[config.mk]
export PLATFORM = ihp-sg13g2
export DESIGN_NAME = iir_out_buffer_flat
export DESIGN_NICKNAME = d
export VERILOG_FILES = /design/src/rtl/iir_out_buffer_if.sv /design/src/rtl/iir_out_buffer.sv /design/src/flat_wrapper.sv
export SDC_FILE = /design/constraint.sdc
export NUM_CORES = 1
export LEC_CHECK = 0
export ABC_AREA = 1
export ABC_CLOCK_PERIOD_IN_PS = 1000
export BUFFER_PORTS_ARGS = -buffer_cell sg13g2_buf_2
export CELL_PAD_IN_SITES_DETAIL_PLACEMENT = 1
export CELL_PAD_IN_SITES_GLOBAL_PLACEMENT = 2
export CORE_UTILIZATION = 38
export CTS_BUF_LIST = sg13g2_buf_4 sg13g2_buf_8
export CTS_CLUSTER_SIZE = 8
export DETAILED_ROUTE_END_ITERATION = 10
export PLACE_DENSITY = 0.8
export SYNTH_ARGS = -nofsm -noshare
export SYNTH_HDL_FRONTEND = slang
export SYNTH_SLANG_ARGS = --single-unit
[constraint.sdc]
create_clock -name clk -period 1 [get_ports clk]
set_clock_uncertainty 0.05 [all_clocks]
set_input_delay 0.15 -clock clk [delete_from_list [all_inputs] [get_ports clk]]
set_output_delay 0.15 -clock clk [all_outputs]
set_load 0.03 [all_outputs]
[src/rtl/iir_out_buffer_if.sv]
// iir_out_buffer_if: producer/consumer bundle around the IIR output buffer.
// slave is the buffer side, master is the environment driving samples and ready.
interface iir_out_buffer_if #(
    parameter int NB    = 12,
    parameter int DEPTH = 8
);
    logic                       vIn;
    logic [NB:0]                dIn;
    logic                       rdy;
    logic                       clr_ovf;
    logic                       vOut;
    logic [NB:0]                dOut;
    logic                       full;
    logic                       empty;
    logic [$clog2(DEPTH):0]     count;
    logic                       ovf;

    modport slave  (input  vIn, dIn, rdy, clr_ovf,
                    output vOut, dOut, full, empty, count, ovf);
    modport master (output vIn, dIn, rdy, clr_ovf,
                    input  vOut, dOut, full, empty, count, ovf);
endinterface

[src/rtl/iir_out_buffer.sv]
// iir_out_buffer: elastic FIFO after iir_filter; absorbs consumer back-pressure,
// drops samples when full and flags them on a sticky overflow bit.
module iir_out_buffer #(
    parameter int NB    = 12,
    parameter int DEPTH = 8
) (
    input logic               clk,
    input logic               rst_n,
    iir_out_buffer_if.slave   bus
);
    localparam int AW = $clog2(DEPTH);

    logic [NB:0]   mem [DEPTH];
    logic [AW-1:0] wp_q, wp_d, rp_q, rp_d;
    logic [AW:0]   count_q, count_d;
    logic          ovf_q, ovf_d;
    logic          full, empty, push, pop, drop;

    // A full buffer still accepts when the head leaves in the same cycle.
    always_comb begin
        full    = count_q == (AW+1)'(DEPTH);
        empty   = count_q == '0;
        pop     = !empty && bus.rdy;
        push    = bus.vIn && (!full || pop);
        drop    = bus.vIn && full && !bus.rdy;
        wp_d    = push ? wp_q + 1'b1 : wp_q;
        rp_d    = pop ? rp_q + 1'b1 : rp_q;
        count_d = count_q + (AW+1)'(push) - (AW+1)'(pop);
        ovf_d   = drop || (ovf_q && !bus.clr_ovf);
    end

    always_ff @(posedge clk or negedge rst_n) begin
        if (!rst_n) begin
            wp_q    <= '0;
            rp_q    <= '0;
            count_q <= '0;
            ovf_q   <= 1'b0;
        end else begin
            wp_q    <= wp_d;
            rp_q    <= rp_d;
            count_q <= count_d;
            ovf_q   <= ovf_d;
        end
    end

    always_ff @(posedge clk) begin
        if (push) mem[wp_q] <= bus.dIn;
    end

    assign bus.vOut  = !empty;
    assign bus.dOut  = empty ? '0 : mem[rp_q];
    assign bus.full  = full;
    assign bus.empty = empty;
    assign bus.count = count_q;
    assign bus.ovf   = ovf_q;
endmodule

[src/flat_wrapper.sv]
// flat-port wrapper written by rule: the top's interface ports become plain ports
module iir_out_buffer_flat 
#(
    parameter int NB    = 12,
    parameter int DEPTH = 8
)
  (clk, rst_n, bus_vIn, bus_dIn, bus_rdy, bus_clr_ovf, bus_vOut, bus_dOut, bus_full, bus_empty, bus_count, bus_ovf);
  iir_out_buffer_if #(.NB(NB), .DEPTH(DEPTH)) bus_i ();
  input logic clk;
  input logic rst_n;
  input wire logic [$bits(bus_i.vIn)-1:0] bus_vIn;
  input wire logic [$bits(bus_i.dIn)-1:0] bus_dIn;
  input wire logic [$bits(bus_i.rdy)-1:0] bus_rdy;
  input wire logic [$bits(bus_i.clr_ovf)-1:0] bus_clr_ovf;
  output wire logic [$bits(bus_i.vOut)-1:0] bus_vOut;
  output wire logic [$bits(bus_i.dOut)-1:0] bus_dOut;
  output wire logic [$bits(bus_i.full)-1:0] bus_full;
  output wire logic [$bits(bus_i.empty)-1:0] bus_empty;
  output wire logic [$bits(bus_i.count)-1:0] bus_count;
  output wire logic [$bits(bus_i.ovf)-1:0] bus_ovf;
  assign bus_i.vIn = bus_vIn;
  assign bus_i.dIn = bus_dIn;
  assign bus_i.rdy = bus_rdy;
  assign bus_i.clr_ovf = bus_clr_ovf;
  assign bus_vOut = bus_i.vOut;
  assign bus_dOut = bus_i.dOut;
  assign bus_full = bus_i.full;
  assign bus_empty = bus_i.empty;
  assign bus_count = bus_i.count;
  assign bus_ovf = bus_i.ovf;
  iir_out_buffer #(.NB(NB), .DEPTH(DEPTH)) u_core (.clk(clk), .rst_n(rst_n), .bus(bus_i));
endmodule
## Yosys cells after proc, flatten, opt, wreduce, memory -nomap -nowiden

Memory sizes are Yosys's and may differ from the RTL's.
Index checks and enable logic that the tools add are counted.

| word-level totals | value |
|---|---|
| register bits | 11 |
| bits in writable memories | 104 |
| input port bits | 18 |
| output and inout port bits | 21 |
| memories kept | 1 |

Memory list:

| name | depth | bits a word | rd ports | clocked after memory_dff | write ports | line | text |
|---|---|---|---|---|---|---|---|
| u_core.mem | 8 | 13 | 1 | 0 | 1 | iir_out_buffer.sv:13 | `logic [NB:0] mem [DEPTH];` |

| operators by class | value |
|---|---|
| add/sub/neg operators | 4 |
| equality and inequality tests | 1 |
| mux-type cells | 3 |
| reductions and logical operators | 12 |

Operators with widths:

| operator | count |
|---|---|
| $mux W13 | 1 |
| $add A3 B1 Y3 const B | 2 |
| $logic_and A1 B1 Y1 | 5 |
| $add A4 B1 Y4 | 1 |
| $eq A4 B4 Y1 const B | 1 |
| $logic_not A1 Y1 | 4 |
| $logic_not A4 Y1 | 1 |
| $sub A4 B1 Y4 | 1 |
| $logic_or A1 B1 Y1 | 2 |
| $mux W1 | 2 |

## Logic depth before layout (Yosys ltp)

Gate-level depths: netlist of the first run.

| logic depth | value |
|---|---|
| depth after elaboration | 7 |
| depth in mapped cells | 10 |

## Worst setup path after synthesis of the first run

Ideal clock, no wire load.

| timing | value |
|---|---|
| path kind | flip-flop to flip-flop |
| start | register u_core.count_q[2] (netlist: u_core.bus.count[2]) |
| end | memory u_core.mem[7][0] (netlist name) |
| setup time | 127 ps |
| arrival | 1058 ps |
| data required time | 823 ps |
| path slack | -235 ps |
| cell stages (with the launch flop) | 9 |
| cell sequence | dfrbpq_1 > nor2_2 > nand4_1 > nand2_2 > nor3_2 > nand2_2 > buf_8 > buf_16 > o21ai_1 |

| on the way | value |
|---|---|
| longest elaborated chain between the ends | 7 |

Ends and longest elaborated chain:

| what | line | text |
|---|---|---|
| start: declaration | iir_out_buffer.sv:15 | `logic [AW:0] count_q, count_d;` |
| start signal: assignment | iir_out_buffer.sv:41 | `count_q <= count_d;` |
| $logic_not A4 Y1 | iir_out_buffer.sv:22 | `empty = count_q == '0;` |
| $logic_not A1 Y1 | iir_out_buffer.sv:23 | `pop = !empty && bus.rdy;` |
| $logic_and A1 B1 Y1 | iir_out_buffer.sv:23 |  |
| $logic_or A1 B1 Y1 * | iir_out_buffer.sv:24 | `push = bus.vIn && (!full \|\| pop);` |
| $logic_and A1 B1 Y1 * | iir_out_buffer.sv:24 |  |
| $mux W1 * | iir_out_buffer.sv:47 | `if (push) mem[wp_q] <= bus.dIn;` |
| $mux W1 (implied by the code) * | iir_out_buffer.sv:47 |  |
| end: declaration | iir_out_buffer.sv:13 |  |

Mark *: on every way between the ends. The rest lies on a longest branch, timed or not.

## Worst setup path after layout of the first run

| timing | value |
|---|---|
| start | register u_core.rp_q[0] |
| end | output port bus_dOut[11] |

| on the way | value |
|---|---|
| longest elaborated chain between the ends | 2 |

Ends and longest elaborated chain:

| what | line | text |
|---|---|---|
| start: declaration | iir_out_buffer.sv:14 | `logic [AW-1:0] wp_q, wp_d, rp_q, rp_d;` |
| start signal: assignment | iir_out_buffer.sv:40 | `rp_q <= rp_d;` |
| $mem_v2 Z8 W13 | -- |  |
| $mux W13 | iir_out_buffer.sv:51 | `assign bus.dOut = empty ? '0 : mem[rp_q];` |
| end: declaration | flat_wrapper.sv:16 | `output wire logic [$bits(bus_i.dOut)-1:0] bus_dOut;` |

No other way between the ends.

==> run_results.csv, run 1 <==
group,metric,value,unit
outcome,status,"finished with violations",
outcome,violations,"max-fanout violations, negative setup slack",
sta,maxSlewHeadroom,90.0,%
pwr,power,26.8,mW
sta,drv_fanout,1,
synthesis,ys_dominant_reg_cell,"dfrbpq_1",
sta,hold_violations,0,
setup_path,cp_top_family,"buffers and inverters",
die,start_util,39.0,%
sta,tns,-45280,ps
worst_hold_path,hold_start,"bus_vIn",
route,vias,5433,
global_route,grt_pass1_vias,5397,
route,routed_wl,28800,um
finish,final_nets,932,
setup_path,cp_cell_sequence,"buf_8 -> buf_16 -> buf_1 -> o21ai_1 -> nand3_1 -> and3_2 -> buf_4",
sta,clock.fmax,673,MHz
sta,setup_ws,-486,ps
global_route,antenna_found_initial,0,
global_route,grtUsageTotal,8.61,%
sta,hold_slack,85.5,ps
synthesis,synth.avg_cell_area,17.0,sq um
sta,tightestPinTransition,252,ps
global_route,grt_pass1_wl,38100,um
synthesis,yosysTopAreaCell,"dfrbpq_1",
synthesis,synth_top_area_share,56.0,%
finish,finish.instance_area,16400,sq um
cts,clock_sinks,115,
finish,fin_util,63.8,%
global_route,metal4_usage,0.533,%
sta,setup_viol,130,
synthesis,synth-seq-area-share,56.0,%
placement,pre_cts_slack,-539,ps
die,die_w,198,um
setup_path,cp_slowest_cell,"dfrbpq_2",
global_route,grtUsagemetal3,11.4,%
finish,area_delta_synth_final,63.3,%
setup_path,critical_path_class,"flop to output port",
flow_run,maxCapViolations,0,
synthesis,syn-instance-count,593,
finish,num_antenna_cells,0,
cts,cts_buffers,49,
setup_path,startpoint_type,"flop",
die,dieArea,39100,sq um
global_route,grt.busiest_layer,"Metal2",
placement,dp.cells,796,
finish,layout_commonest_cell,"dfrbpq_1",
route,avgViaCountPerCell,5.87,
cts,cts_root_buf,"buf_8",
setup_path,cp_max_fo,8,
pwr,powerDensity,1630,nW/um^2
route,drt_pass1_iterations,4,
setup_path,cp.required,800,ps
sta,fin_crit_sh,149,%
die,tap_cells,0,
synthesis,ys_warn_count,1,
synthesis,synth_cell_types,29,
cts,htree_levels,5,
die,dieHeight,198,um
synthesis,synth.area.top_cells,"dfrbpq_1, a21oi_1, o21ai_1",
setup_path,cp-end-kind,"output port",
global_route,grt_max_degree,17,
sta,rsz0062_at_grt,"yes",
cts,clock_latency,310,ps
die,core,25800,sq um
route,drc,0,
sta,fin_crit,1490,ps
placement,gp_congestion,0.487,
setup_path,crit_start,"u_core.rp_q[0]",
route,wire_per_inst,31.1,um
pwr,peakVddDrop,50.3,mV
placement,dp_hpwl,16700,um
setup_path,r2r_start,"u_core.bus.count[0]",
global_route,grt.overflow.total,0,
synthesis,syn_area,10100,sq um
finish,fin_cells,925,
setup_path,arrival,1290,ps
cts,cts_tree,"built",
cts,clkTransAtPathRegs,30,ps
placement,post_dp_cell_area,11800,sq um
cts,cts_buffer_depth,3,
finish,most-common-layout-cells,"dfrbpq_1, buf_8, tiehi, o21ai_1, a21oi_2",
worst_hold_path,hold_path_class,"input pin to flop",
route,ant_nets,0,
route,drt_first_iter_violations,392,
die,rows,42,
finish,layout-drive-gt1-share,42.8,%
setup_path,slowest_delay,250,ps
pwr,power_leakage,669,nW
die,io_pins,39,
sta,final_max_slew_viol_count,0,
global_route,grtUsagemetal2,23.9,%
setup_path,crit_buf_inv,4,
synthesis,ys_seq_elements,115,
placement,port-buffer-count,38,
[where the power goes]
group	switching, mW	internal [mW]	total (mW)
sequential	0.946	9.25	10.2
combinational	5.27	5.86	11.1
clock	1.82	3.62	5.43
total	8.03	18.7	26.8
[worst register-to-register path, stage by stage, from the launching register on]
cell	delay (ps)
dfrbpq_2	200
inv_4	40
buf_1	70
nand4_1	60
buf_2	90
nand2_2	80
buf_8	100
buf_8	70
nor4_2	120
buf_2	130
buf_8	100
buf_16	80
nand2_2	50
o21ai_1	60
[what timing repair did]
item | CTS | global route
hold buffers | 15 | 0
hold endpoints to repair | 28 | 0
pin swaps | 39 | 40
setup buffers | 37 | 30
setup endpoints to repair | 130 | 131
gates resized for setup | 201 | 132
[layout make-up]
| class | count | area, sq um |
|---|---|---|
| fillers | 1542 | 9340 |
| flip-flops and latches | 115 | 5640 |
| repair buffers | 210 | 4310 |
| multi-input cells | 382 | 4150 |
| clock buffers | 49 | 1160 |
| tie cells | 104 | 755 |
| inverters | 52 | 327 |
| clock inverters | 13 | 70.8 |
[synth_stat cells, types with 2 or more instances]
master	count
dfrbpq_1	115
a21oi_1	88
o21ai_1	80
nand2_1	56
nor2_1	53
inv_1	50
nand3_1	32
a22oi_1	18
nand2_2	15
buf_1	14
and3_1	13
buf_4	9
buf_2	8
buf_8	8
buf_16	4
nor2b_1	4
nor4_1	4
xnor2_1	4
xor2_1	4
nor3_1	3
nand2b_1	2
nand4_1	2
[flip-flops by register name (all words and copies together), names as in the netlist]
register and flops:
u_core.bus.ovf 1, u_core.bus.count 4, u_core.wp_q 3, u_core.mem 104, u_core.rp_q 3
[final timing paths]
check | to | slack [ps] | cells after the start
hold / removal | u_core.bus.ovf | 90 | 4
setup reg to reg | u_core.mem[5][8] | -440 | 13
setup / recovery | bus_dOut[11] | -490 | 7
min in group asynchronous | u_core.bus.count[1] | 360 | 2
max in group asynchronous | u_core.bus.count[0] | 330 | 3
hold reg to reg | u_core.mem[7][6] | 240 | 2
[cell families after synthesis]
logic type / count (synthesis) / synth area share, %
AO/OA/AOI/OAI: 187 / 17.2
XOR/XNOR: 8 / 1.15
AND/OR/NAND/NOR: 187 / 15.8
other: 1 / 0.0722
flip-flops: 115 / 56.0
buffers and inverters: 95 / 9.67
[layer usage]
layer	vias up	wire (um)
Metal1	2648	-
Metal2	2618	17500
Metal5	-	0
Metal4	0	1290
Metal3	167	9990
Note: power is estimated with default switching activity, not from simulation.
==> inputs of run 2 (changes only) <==
--- a/config.mk
+++ b/config.mk
@@ -6,7 +6,7 @@
 export NUM_CORES = 1
 export LEC_CHECK = 0
 export ABC_AREA = 1
-export ABC_CLOCK_PERIOD_IN_PS = 1000
+export ABC_CLOCK_PERIOD_IN_PS = 1220
 export BUFFER_PORTS_ARGS = -buffer_cell sg13g2_buf_2
 export CELL_PAD_IN_SITES_DETAIL_PLACEMENT = 1
 export CELL_PAD_IN_SITES_GLOBAL_PLACEMENT = 2
==> constraint.sdc (replaced) <==
create_clock -name clk -period 1.22 [get_ports clk]
set_clock_uncertainty 0.05 [all_clocks]
set_input_delay 0.183 -clock clk [delete_from_list [all_inputs] [get_ports clk]]
set_output_delay 0.183 -clock clk [all_outputs]
set_load 0.03 [all_outputs]
==> run_results.csv, run 2 (synthesis gave the netlist of run 1 again) <==
group,metric,value,unit
placement,dp.cells,785,
sta,rsz0062_at_grt,"yes",
route,avgViaCountPerCell,5.58,
finish,num_antenna_cells,0,
setup_path,cp_cell_sequence,"nor2b_2 -> buf_8 -> buf_16 -> a22oi_1 -> nand3_1 -> and3_1 -> buf_8",
cts,clkTransAtPathRegs,20,ps
sta,setup_viol,61,
finish,layout-drive-gt1-share,34.6,%
placement,pre_cts_slack,-498,ps
die,core,25800,sq um
finish,fin_cells,890,
route,metal3_wirelength,8970,um
route,drc,0,
pwr,peakVddDrop,23.9,mV
setup_path,r2r_start,"u_core.bus.count[0]",
sta,fin_crit,1490,ps
sta,clock.fmax,672,MHz
global_route,grt_max_degree,17,
setup_path,startpoint_type,"flop",
die,io_pins,39,
global_route,grt.overflow.total,0,
setup_path,crit_start,"u_core.rp_q[1]",
placement,gp_congestion,0.509,
route,route.metal4.wl,632,um
die,start_util,39.0,%
finish,regArea,5640,sq um
route,routed_wl,24300,um
setup_path,cp_max_fo,8,
global_route,grt_pass1_wl,35600,um
finish,multi_input_area,3910,sq um
sta,setup_ws,-269,ps
setup_path,cpMostUsedCell,"buf_8",
sta,hold_violations,0,
outcome,violations,"max-fanout violations, negative setup slack",
cts,cts_buffer_depth,3,
cts,cts_tree,"built",
pwr,p_clk_share,21.5,%
pwr,power,20.3,mW
global_route,grtUsageTotal,8.08,%
route,wire_per_inst,27.3,um
setup_path,arrival,1260,ps
pwr,p_seq_share,40.8,%
sta,fin_crit_sh,122,%
setup_path,crit_end,"bus_dOut[7]",
pwr,combPwrFrac,37.7,%
outcome,status,"finished with violations",
placement,dp_hpwl,16800,um
pwr,powerDensity,1350,nW/um^2
pwr,swShare,29.1,%
route,metal2_length,14700,um
pwr,power_leakage,724,nW
finish,fillers,1638,
route,vias,4967,
worst_hold_path,hold_path_class,"input pin to flop",
sta,final_max_slew_viol_count,0,
finish,area_delta_synth_final,49.4,%
cts,htree_levels,5,
pwr,switching_power,5.90,mW
global_route,grt_pass1_vias,5097,
die,rows,42,
die,tap_cells,0,
setup_path,cp.required,990,ps
sta,hold_slack,17.0,ps
sta,drv_fanout,1,
die,die_w,198,um
setup_path,crit_buf_inv,3,
cts,clock_sinks,115,
route,drt_pass1_iterations,4,
global_route,antenna_found_initial,0,
setup_path,worstRegToRegCells,10,
setup_path,rrSetupSlack,-40,ps
setup_path,path_depth,7,
sta,tightestPinTransition,242,ps
route,ant_nets,0,
setup_path,slowest_delay,200,ps
die,dieHeight,198,um
finish,fin_util,58.3,%
sta,maxSlewHeadroom,90.3,%
die,dieArea,39100,sq um
cts,clock_latency,300,ps
setup_path,critical_path_class,"flop to output port",
setup_path,cp_top_family,"simple AND/OR/NAND/NOR gates",
pwr,p_int,14.4,mW
finish,largest_register_ffs,104,
finish,layout_commonest_cell,"dfrbpq_1",
cts,cts_buffers,49,
setup_path,cp_slowest_cell,"dfrbpq_2",
finish,largest-register,"u_core.mem",
setup_path,reg2reg_to,"u_core.mem[7][0]",
route,drt_first_iter_violations,286,
flow_run,maxCapViolations,0,
setup_path,cp-end-kind,"output port",
finish,final_nets,897,
finish,most-common-layout-cells,"dfrbpq_1, tiehi, buf_8, o21ai_1, a21oi_1",
cts,cts_root_buf,"buf_8",
placement,port-buffer-count,38,
route,top_layer,"Metal4",
==> run 2: repair_timing <==
| item | in CTS | in global routing |
|---|---|---|
| cloned | 0 | 0 |
| resized for setup | 99 | 160 |
| setup endpoints to repair | 102 | 123 |
| hold endpoints to repair | 6 | 5 |
| setup buffers | 18 | 18 |
| hold buffers | 5 | 3 |
| pin swaps | 20 | 27 |
==> run 2: layout make-up <==
cell class	instances	area share, %
clock buffer	49	7.69
clock inverter	13	0.471
inverter	52	2.11
multi-input combinational	382	26.0
sequential	115	37.6
tie	104	5.02
timing repair buffer	175	21.1
==> run 2: power groups by stage <==
stage	clock network (mW)	logic, mW	registers (mW)
final	4.36	7.67	8.29
after global routing	4.63	8.29	8.40
after CTS	4.40	6.61	8.19
after detailed placement	0	5.41	8.20
after global placement	0	5.24	8.14
after floorplan	0	3.46	8.06
==> run 2: worst min-delay path by stage <==
stage	to	cells after the start	start
2_1_floorplan	u_core.mem[3][2]	2	u_core.mem[3][2]
5_1_grt	u_core.mem[1][2]	3	bus_dIn[2]
3_5_place_dp	u_core.mem[7][4]	2	u_core.mem[7][4]
3_3_place_gp	u_core.mem[7][4]	2	u_core.mem[7][4]
4_1_cts	u_core.mem[5][6]	3	bus_dIn[6]
6_report	u_core.mem[1][0]	3	bus_dIn[0]
==> run 2: stage by stage <==
stage                     setup TNS (ps)  area, sq um
after CTS                          -3280        13700
after detailed placement          -21150        11600
after floorplan                        0        10800
final                              -3930        15000
after global placement            -17410        11600
after global routing              -13730        15000
==> run 2: per-layer routing <==
metal,global-route usage [%],vias up
Metal4,0.0567,0
Metal2,22.4,2310
Metal1,-,2579
Metal5,0,-
Metal3,11.1,78
==> run 2: worst reg2reg max path: cells and delay by family (launching register included) <==
| kind | cells | stage delay [ps] |
|---|---|---|
| buffers and inverters | 5 | 390 |
| DFF | 1 | 190 |
| AOI/OAI and AO/OA | 1 | 80 |
| and+or+nand+nor | 4 | 400 |
==> inputs of run 3 (changes only) <==
--- a/config.mk
+++ b/config.mk
@@ -15,6 +15,7 @@
 export CTS_CLUSTER_SIZE = 8
 export DETAILED_ROUTE_END_ITERATION = 10
 export PLACE_DENSITY = 0.8
+export SKIP_CTS_REPAIR_TIMING = 1
 export SYNTH_ARGS = -nofsm -noshare
 export SYNTH_HDL_FRONTEND = slang
 export SYNTH_SLANG_ARGS = --single-unit
==> run_results.csv, run 3 (synthesis gave the netlist of run 1 again) <==
group,metric,value,unit
worst_hold_path,hold_start,"bus_dIn[0]",
finish,finish.instance_area,14100,sq um
worst_hold_path,hold_path_end,"u_core.mem[1][0]",
finish,area_delta_synth_final,39.8,%
sta,hold_slack,21.4,ps
placement,port-buffer-count,38,
outcome,status,"finished with violations",
finish,final_nets,882,
placement,pre_cts_slack,-498,ps
outcome,violations,"max-fanout violations, negative setup slack",
setup_path,cp-end-kind,"output port",
global_route,antenna_found_initial,0,
cts,cts_root_buf,"buf_8",
finish,largest-register,"u_core.mem",
setup_path,reg2reg_to,"u_core.mem[1][5]",
setup_path,worstRegToRegCells,9,
setup_path,rrSetupSlack,-130,ps
finish,largest_register_ffs,104,
sta,rsz0062_at_grt,"yes",
pwr,peakVddDrop,29.0,mV
cts,clock_latency,300,ps
die,die_w,198,um
worst_hold_path,hold_path_class,"input pin to flop",
route,drt_pass1_iterations,4,
sta,tns,-4650,ps
finish,layout_commonest_cell,"dfrbpq_1",
setup_path,cp.required,990,ps
sta,hold_violations,0,
cts,htree_levels,5,
route,wire_per_inst,26.2,um
route,ant_nets,0,
finish,num_antenna_cells,0,
sta,setup_ws,-284,ps
pwr,power,19.3,mW
placement,post_dp_cell_area,11600,sq um
sta,maxSlewHeadroom,90.6,%
setup_path,slowest_delay,200,ps
placement,dp.cells,785,
cts,cts_buffer_depth,3,
sta,tightestPinTransition,236,ps
die,start_util,39.0,%
setup_path,cp_max_fo,8,
die,tap_cells,0,
sta,drv_fanout,1,
placement,dp_hpwl,16800,um
die,io_pins,39,
cts,cts_buffers,49,
setup_path,cp_top_family,"buffers and inverters",
cts,cts_tree,"built",
global_route,grtUsageTotal,7.82,%
sta,setup_viol,48,
sta,clock.fmax,665,MHz
placement,gp_congestion,0.509,
setup_path,crit_buf_inv,4,
pwr,powerDensity,1380,nW/um^2
route,routed_wl,22900,um
setup_path,cp_slowest_cell,"dfrbpq_2",
die,dieArea,39100,sq um
route,drc,0,
global_route,grt_pass1_vias,4985,
finish,layout-drive-gt1-share,25.9,%
setup_path,r2r_start,"u_core.wp_q[2]",
worst_hold_path,worst_hold_path.num_cells,3,
finish,fin_util,54.6,%
flow_run,maxCapViolations,0,
sta,final_max_slew_viol_count,0,
cts,clkTransAtPathRegs,20,ps
pwr,power_leakage,764,nW
die,dieHeight,198,um
route,drt_first_iter_violations,203,
finish,most-common-layout-cells,"dfrbpq_1, tiehi, buf_8, a21oi_1, o21ai_1",
sta,fin_crit_sh,123,%
die,core,25800,sq um
setup_path,arrival,1270,ps
setup_path,cpMostUsedCell,"buf_8",
route,vias,4862,
global_route,grt_pass1_wl,34500,um
setup_path,startpoint_type,"flop",
global_route,grt_max_degree,17,
die,rows,42,
setup_path,cp_cell_sequence,"buf_1 -> nor2b_2 -> buf_8 -> buf_16 -> a22oi_1 -> nand3_1 -> and3_1 -> buf_8",
global_route,grt.overflow.total,0,
finish,fin_cells,875,
setup_path,critical_path_class,"flop to output port",
sta,fin_crit,1500,ps
cts,clock_sinks,115,
route,avgViaCountPerCell,5.56,
## run 3: worst reg2reg max path, stage delays in order (launching register included)
cell and delay [ps]:
dfrbpq_1 170, inv_1 70, buf_1 110, nand3_1 170, buf_2 140, nor3_2 190, buf_8 150, buf_8 80
nand2_1 50, o21ai_1 40
## run 3: worst max path at each step
stage	from	end	slack, ps	cells after the start
6_report	u_core.rp_q[0]	bus_dOut[7]	-280	8
5_1_grt	u_core.rp_q[0]	bus_dOut[9]	-370	8
4_1_cts	u_core.bus.count[1]	u_core.mem[6][6]	-430	8
3_5_place_dp	bus_rdy	u_core.mem[6][6]	-500	9
3_3_place_gp	bus_rdy	u_core.mem[6][6]	-380	9
2_1_floorplan	u_core.bus.count[1]	u_core.mem[7][0]	10	8
## run 3: report_power, final
group | switching (mW) | internal [mW]
sequential | 0.612 | 7.58
clock | 1.38 | 2.96
combinational | 3.52 | 3.29
total | 5.51 | 13.8
## run 3: layout make-up
type	count	area, sq um
clock buffers	49	1160
repair buffers	160	2500
inverters	52	314
flip-flops and latches	115	5640
fillers	1715	11700
multi-input cells	382	3620
tie cells	104	755
clock inverters	13	70.8
## run 3: routing by layer
layer   wire (um)  global-route usage (%)  vias up
Metal1          -                       -     2543
Metal2      13600                    21.5     2240
Metal3       8730                    10.9       79
Metal4        521                  0.0567        0
Metal5          0                       0        -
